[src/rtl/axi_stream_slave.sv]
// axi_stream_slave
// AXI4-Stream receiver with a small first-word-fall-through buffer and
// packet tracking (ID/destination latch, beat count, end pulse, protocol error).
//
// Ports
//   aclk, aresetn          clock, asynchronous active-low reset
//   tvalid/tready/tdata/tstrb/tkeep/tlast/tid/tdest/tuser/twakeup
//                          AXI4-Stream sink (tstrb, twakeup unused)
//   data_out/keep_out/user_out/last_out/valid_out
//                          head-of-FIFO beat, zero when empty
//   read                   pop head when valid_out=1
//   pkt_id/pkt_dest        tid/tdest latched at the first beat of a packet
//   beat_count             non-null beats of current packet, saturating
//   pkt_done               one-cycle pulse after a tlast beat is accepted
//   proto_err              sticky tid/tdest mismatch inside a packet
//
// state   | meaning
// ST_IDLE | between packets, next transfer starts a packet
// ST_RECV | inside a packet, checking tid/tdest against latched values
module axi_stream_slave #(
  parameter int TDATA_WIDTH = 512,
  parameter int TID_WIDTH   = 8,
  parameter int TDEST_WIDTH = 8,
  parameter int TUSER_WIDTH = 8,
  parameter int FIFO_DEPTH  = 4,
  parameter int CNT_WIDTH   = 16
) (
  input  logic                       aclk,
  input  logic                       aresetn,
  input  logic                       tvalid,
  output logic                       tready,
  input  logic [TDATA_WIDTH-1:0]     tdata,
  input  logic [TDATA_WIDTH/8-1:0]   tstrb,
  input  logic [TDATA_WIDTH/8-1:0]   tkeep,
  input  logic                       tlast,
  input  logic [TID_WIDTH-1:0]       tid,
  input  logic [TDEST_WIDTH-1:0]     tdest,
  input  logic [TUSER_WIDTH-1:0]     tuser,
  input  logic                       twakeup,
  output logic [TDATA_WIDTH-1:0]     data_out,
  output logic [TDATA_WIDTH/8-1:0]   keep_out,
  output logic [TUSER_WIDTH-1:0]     user_out,
  output logic                       last_out,
  output logic                       valid_out,
  input  logic                       read,
  output logic [TID_WIDTH-1:0]       pkt_id,
  output logic [TDEST_WIDTH-1:0]     pkt_dest,
  output logic [CNT_WIDTH-1:0]       beat_count,
  output logic                       pkt_done,
  output logic                       proto_err
);

  localparam int KW = TDATA_WIDTH / 8;
  localparam int PW = (FIFO_DEPTH > 1) ? $clog2(FIFO_DEPTH) : 1;
  localparam int OW = PW + 1;
  localparam logic [OW-1:0]        DEPTH_C = OW'(FIFO_DEPTH);
  localparam logic [CNT_WIDTH-1:0] CNT_MAX = '1;

  typedef enum logic {ST_IDLE, ST_RECV} state_t;

  state_t                  state_q, state_d;
  logic [PW-1:0]           wr_ptr_q, wr_ptr_d, rd_ptr_q, rd_ptr_d;
  logic [OW-1:0]           occ_q, occ_d;
  logic                    rdy_en_q;
  logic [TID_WIDTH-1:0]    pkt_id_q, pkt_id_d;
  logic [TDEST_WIDTH-1:0]  pkt_dest_q, pkt_dest_d;
  logic [CNT_WIDTH-1:0]    beat_count_q, beat_count_d;
  logic                    pkt_done_q, pkt_done_d;
  logic                    proto_err_q, proto_err_d;

  logic [TDATA_WIDTH-1:0]  data_mem_q [FIFO_DEPTH];
  logic [KW-1:0]           keep_mem_q [FIFO_DEPTH];
  logic [TUSER_WIDTH-1:0]  user_mem_q [FIFO_DEPTH];
  logic                    last_mem_q [FIFO_DEPTH];

  logic xfer, null_beat, push, pop;
  logic unused_ok;

  assign unused_ok = ^{tstrb, twakeup};

  // rdy_en_q keeps tready low through reset and for the release cycle,
  // since occupancy alone would already read as "not full" during reset.
  assign tready    = rdy_en_q && (occ_q < DEPTH_C);
  assign valid_out = (occ_q != '0);

  assign xfer      = tvalid && tready;
  assign null_beat = (tkeep == '0);
  // A null beat carrying tlast is still stored so the consumer sees the end.
  assign push      = xfer && !(null_beat && !tlast);
  assign pop       = read && valid_out;

  assign data_out  = valid_out ? data_mem_q[rd_ptr_q] : '0;
  assign keep_out  = valid_out ? keep_mem_q[rd_ptr_q] : '0;
  assign user_out  = valid_out ? user_mem_q[rd_ptr_q] : '0;
  assign last_out  = valid_out ? last_mem_q[rd_ptr_q] : 1'b0;

  assign pkt_id     = pkt_id_q;
  assign pkt_dest   = pkt_dest_q;
  assign beat_count = beat_count_q;
  assign pkt_done   = pkt_done_q;
  assign proto_err  = proto_err_q;

  always_comb begin
    wr_ptr_d = wr_ptr_q;
    rd_ptr_d = rd_ptr_q;
    occ_d    = occ_q;
    if (push) wr_ptr_d = wr_ptr_q + PW'(1);
    if (pop)  rd_ptr_d = rd_ptr_q + PW'(1);
    case ({push, pop})
      2'b10:   occ_d = occ_q + OW'(1);
      2'b01:   occ_d = occ_q - OW'(1);
      default: occ_d = occ_q;
    endcase
  end

  always_comb begin
    state_d      = state_q;
    pkt_id_d     = pkt_id_q;
    pkt_dest_d   = pkt_dest_q;
    beat_count_d = beat_count_q;
    pkt_done_d   = 1'b0;
    proto_err_d  = proto_err_q;
    if (xfer) begin
      case (state_q)
        ST_IDLE: begin
          pkt_id_d     = tid;
          pkt_dest_d   = tdest;
          beat_count_d = null_beat ? '0 : CNT_WIDTH'(1);
          pkt_done_d   = tlast;
          state_d      = tlast ? ST_IDLE : ST_RECV;
        end
        ST_RECV: begin
          if (!null_beat && (beat_count_q != CNT_MAX))
            beat_count_d = beat_count_q + CNT_WIDTH'(1);
          if ((tid != pkt_id_q) || (tdest != pkt_dest_q))
            proto_err_d = 1'b1;
          if (tlast) begin
            pkt_done_d = 1'b1;
            state_d    = ST_IDLE;
          end
        end
        default: state_d = ST_IDLE;
      endcase
    end
  end

  always_ff @(posedge aclk or negedge aresetn) begin
    if (!aresetn) begin
      state_q      <= ST_IDLE;
      wr_ptr_q     <= '0;
      rd_ptr_q     <= '0;
      occ_q        <= '0;
      rdy_en_q     <= 1'b0;
      pkt_id_q     <= '0;
      pkt_dest_q   <= '0;
      beat_count_q <= '0;
      pkt_done_q   <= 1'b0;
      proto_err_q  <= 1'b0;
    end else begin
      state_q      <= state_d;
      wr_ptr_q     <= wr_ptr_d;
      rd_ptr_q     <= rd_ptr_d;
      occ_q        <= occ_d;
      rdy_en_q     <= 1'b1;
      pkt_id_q     <= pkt_id_d;
      pkt_dest_q   <= pkt_dest_d;
      beat_count_q <= beat_count_d;
      pkt_done_q   <= pkt_done_d;
      proto_err_q  <= proto_err_d;
    end
  end

  // Storage is not reset; outputs are masked by valid_out instead.
  always_ff @(posedge aclk) begin
    if (push) begin
      data_mem_q[wr_ptr_q] <= tdata;
      keep_mem_q[wr_ptr_q] <= tkeep;
      user_mem_q[wr_ptr_q] <= tuser;
      last_mem_q[wr_ptr_q] <= tlast;
    end
  end

endmodule

[config.mk]
export PLATFORM = ihp-sg13g2
export DESIGN_NAME = axi_stream_slave
export DESIGN_NICKNAME = d
export VERILOG_FILES = /design/src/rtl/axi_stream_slave.sv
export SDC_FILE = /design/constraint.sdc
export NUM_CORES = 2
export LEC_CHECK = 0
export BUFFER_PORTS_ARGS = -buffer_cell sg13g2_buf_2
export CAP_MARGIN = 25
export CORE_ASPECT_RATIO = 1.2
export CORE_MARGIN = 22
export CORE_UTILIZATION = 52
export CTS_CLUSTER_DIAMETER = 80
export DETAILED_ROUTE_END_ITERATION = 6
export HOLD_SLACK_MARGIN = 0.03
export PLACE_DENSITY_LB_ADDON = 0.3
export SYNTH_ARGS = -nofsm -noshare
export SYNTH_HDL_FRONTEND = slang
export SYNTH_SLANG_ARGS = --single-unit
[constraint.sdc]
create_clock -name aclk -period 5.5 [get_ports aclk]
set_input_delay 1.1 -clock aclk [delete_from_list [all_inputs] [get_ports aclk]]
set_output_delay 1.1 -clock aclk [all_outputs]
set_load 0.02 [all_outputs]
==> metrics.txt <==
outcome=finished with violations; failing checks=fanout limit; Nets=11465; critical path arrival=2730 ps; number of hold buffers added after cts=0; crit path time final=3826 ps; synth warn=1; DIE AREA=446500 um2; total grt overflow=0; Slew @ Worst Pin=1263 ps; cell area after synthesis=202500 um2; pin count of the biggest net entering global routing=17; drt pass-1 iters=5; cell taking the most area after synthesis=dfrbpq_1; Max Buffers Root-to-Sink=4; cts repair resizes=0; PwrDens=329.9 nW/um2; Setup crit end kind=output port; delay-heaviest family, CP=buffers and inverters; Sinks on Clock Net=2383; Std-Cell Core Area=387300 um2; num rows=180; Layout fillers=17332; internal power=59.57 mW; PortBufs=1225; fraction of power spent switching nets=25.19%; max incr delay on CP=430 ps; critical path class=reg2out; Avg Synthesized Cell Area=28.16 um2; first-pass GRT wire length=609600 um; DRT iter0 DRCs=2681; CTS tree=built; Antenna Violating Nets Remaining=0; Seq/Total Area, Yosys=57.65%; sequential power share=47.9%; Max Cap Viol=0; via count=63849; final core occ=62.32%; Clock transition at path regs=30 ps; final worst setup slack=1674 ps; most used cell, CP=buf_1; number of global-route vias before repair=71570; routed vias/inst=5.897; setup bufs post-CTS=0; Hold Path Class=reg2reg; final-report max-slew violation count=0; IO Pins=1291; Remaining DRCs=0; synthesized instance count=7190; startpoint types=flip-flop; dpl hpwl=339300 um; die height=727.6 um; area grow syn2layout=19.21%; Comb power frac=31.9%; Max Freq=261.4 MHz; Initial Utilization=52.28%; setup_tns=0 ps; Worst Path Required=4400 ps; GRT Total Usage=11.85%; drt wl/cell=39.31 um; CP Cell Sequence=buf_1, buf_1, buf_1, mux4_1, and2_1, buf_2; Synth Register Bits=2383; VDD IR max=8.476 mV; Clock power frac=20.2%; Clock Latency Late Sink=470 ps; post-detailed-routing wire length=425600 um; maximum fanout along the worst path=8; Unique masters post-synth=33; total CTS buffers=383; share of layout cells above drive strength 1=15.87%; switching power total=20.06 mW; max-fanout violation count=1; final setup fails=0; cell leakage power=11120 nW; Tapcell Cnt=0; clk_skew=12.98 ps; final hold violation count=0; global placer's final weighted congestion=0.6304; Synth top area share=57.65%; antenna violations before repair=28; CTS H-tree depth=6; Die Wd=613.6 um; worst rel slew slack=49.64%; CP max stage cell=buf_1; period utilization=69.56%; pre-CTS WS=1315 ps; Area contributors post-synth=dfrbpq_1 (58%), mux2_1 (21%), mux4_1 (11%); RSZ-0062 raised after global routing=no; Root Driver=buf_16; CP Buf/Inv Count=4; Tot Pwr=79.64 mW
==> worst paths after layout <==
| check | from | end | slack [ps] | cells after the start |
|---|---|---|---|---|
| max | rd_ptr_q[0] | data_out[382] | 1670 | 6 |
| min | proto_err | proto_err | 290 | 2 |
| max reg2reg | occ_q[2] | data_mem_q[1][363] | 2380 | 8 |
| max in group asynchronous | aresetn | occ_q[1] | 3970 | 3 |
| min reg2reg | proto_err | proto_err | 290 | 2 |
| min in group asynchronous | aresetn | pkt_dest[5] | 920 | 1 |
==> layer usage <==
metal	GRT usage [%]	up-vias	wire length (um)
Metal1	-	32970	-
Metal2	26.93	30125	215100
Metal3	20.60	692	203100
Metal4	0.4063	62	6898
Metal5	0	-	538
==> Yosys cell counts (all sizes together) <==
library cell	count
nand2b	4
nand4	12
a21oi	7
or4	4
mux4	585
mux2	2356
and3	2
inv	9
a22oi	2
nor2b	4
nand2	22
xnor2	19
and2	591
o21ai	18
nand3	12
nor2	11
tiehi	1
nand3b	1
buf	1098
dfrbpq	2383
xor2	2
and4	5
nor3	12
or3	2
a21o	9
nor4	19
==> cell type report <==
cell class	count	area [um2]	area share (%)
multi-input cells	3699	72330	29.96
tie cells	2341	16990	7.039
repair buffers	1978	16820	6.967
clock buffers	407	18400	7.621
flip-flops and latches	2383	116700	48.36
diodes	6	32.66	0.01353
inverters	9	48.99	0.02030
clock inverters	4	29.03	0.01203
==> cell families after synthesis <==
group | share of synthesized area [%]
multiplexers | 32.12
AND/OR/NAND/NOR | 3.270
AO/OA/AOI/OAI | 0.1792
flip-flops | 57.65
other | 0.003584
XOR/XNOR | 0.1505
buffers and inverters | 6.625
==> stage by stage <==
stage          cells  instance area [um2]  hold WS [ps]
5_1_grt        10827               241400         302.9
6_report       10827               241400         291.7
3_3_place_gp   10410               222900         281.9
3_5_place_dp   10410               222900         275.5
4_1_cts        10821               241300         283.8
2_1_floorplan   9530               219500         269.7
==> layout by cell type, fill, tap and decap left out, types with 2 or more instances in the layout <==
| cell | Yosys | layout |
|---|---|---|
| nand3_1 | 12 | 12 |
| buf_4 | 107 | 2 |
| buf_8 | 160 | 11 |
| and4_1 | 5 | 5 |
| nor4_1 | 2 | 2 |
| a21oi_1 | 7 | 7 |
| dfrbpq_1 | 2383 | 2383 |
| mux4_1 | 585 | 585 |
| a22oi_1 | 2 | 2 |
| tiehi | 1 | 2341 |
| a21o_1 | 9 | 9 |
| inv_1 | 9 | 9 |
| nor2b_1 | 4 | 4 |
| antennanp | 0 | 6 |
| xnor2_1 | 19 | 19 |
| buf_16 | 50 | 404 |
| inv_2 | 0 | 4 |
| o21ai_1 | 18 | 18 |
| and2_1 | 591 | 591 |
| nor4_2 | 17 | 17 |
| or4_1 | 4 | 4 |
| xor2_1 | 2 | 2 |
| mux2_1 | 2356 | 2356 |
| buf_1 | 725 | 692 |
| buf_2 | 56 | 1276 |
| nor3_1 | 12 | 12 |
| nor2_2 | 2 | 2 |
| nand2b_1 | 3 | 3 |
| or3_1 | 2 | 2 |
| nor2_1 | 9 | 9 |
| nand2_1 | 22 | 22 |
| nand4_1 | 12 | 12 |
| and3_1 | 2 | 2 |
==> worst register-to-register path, stage by stage (launching register included) <==
cell and delay [ps]:
dfrbpq_1 190, nor2b_1 280, and2_1 320, nand4_1 1070, buf_8 300, buf_2 170, buf_1 240, buf_1 240
mux2_1 180
==> power groups by stage <==
stage | Clock [mW] | Sequential, mW | Combinational [mW]
finish | 16.1 | 38.1 | 25.4
global route | 16.8 | 38.8 | 27.0
CTS | 16.1 | 38.2 | 25.6
detailed placement | 0 | 38.3 | 25.3
global placement | 0 | 37.9 | 25.2
floorplan | 0 | 37.1 | 18.0
==> sequential cells by signal, summed over array words and instances (netlist names) <==
register / count
data_mem_q: 2048
pkt_dest: 8
pkt_done: 1
state_q: 1
occ_q: 3
beat_count: 16
keep_mem_q: 256
wr_ptr_q: 2
proto_err: 1
pkt_id: 8
last_mem_q: 4
rdy_en_q: 1
user_mem_q: 32
rd_ptr_q: 2
Note: power is estimated with default switching activity, not from simulation.
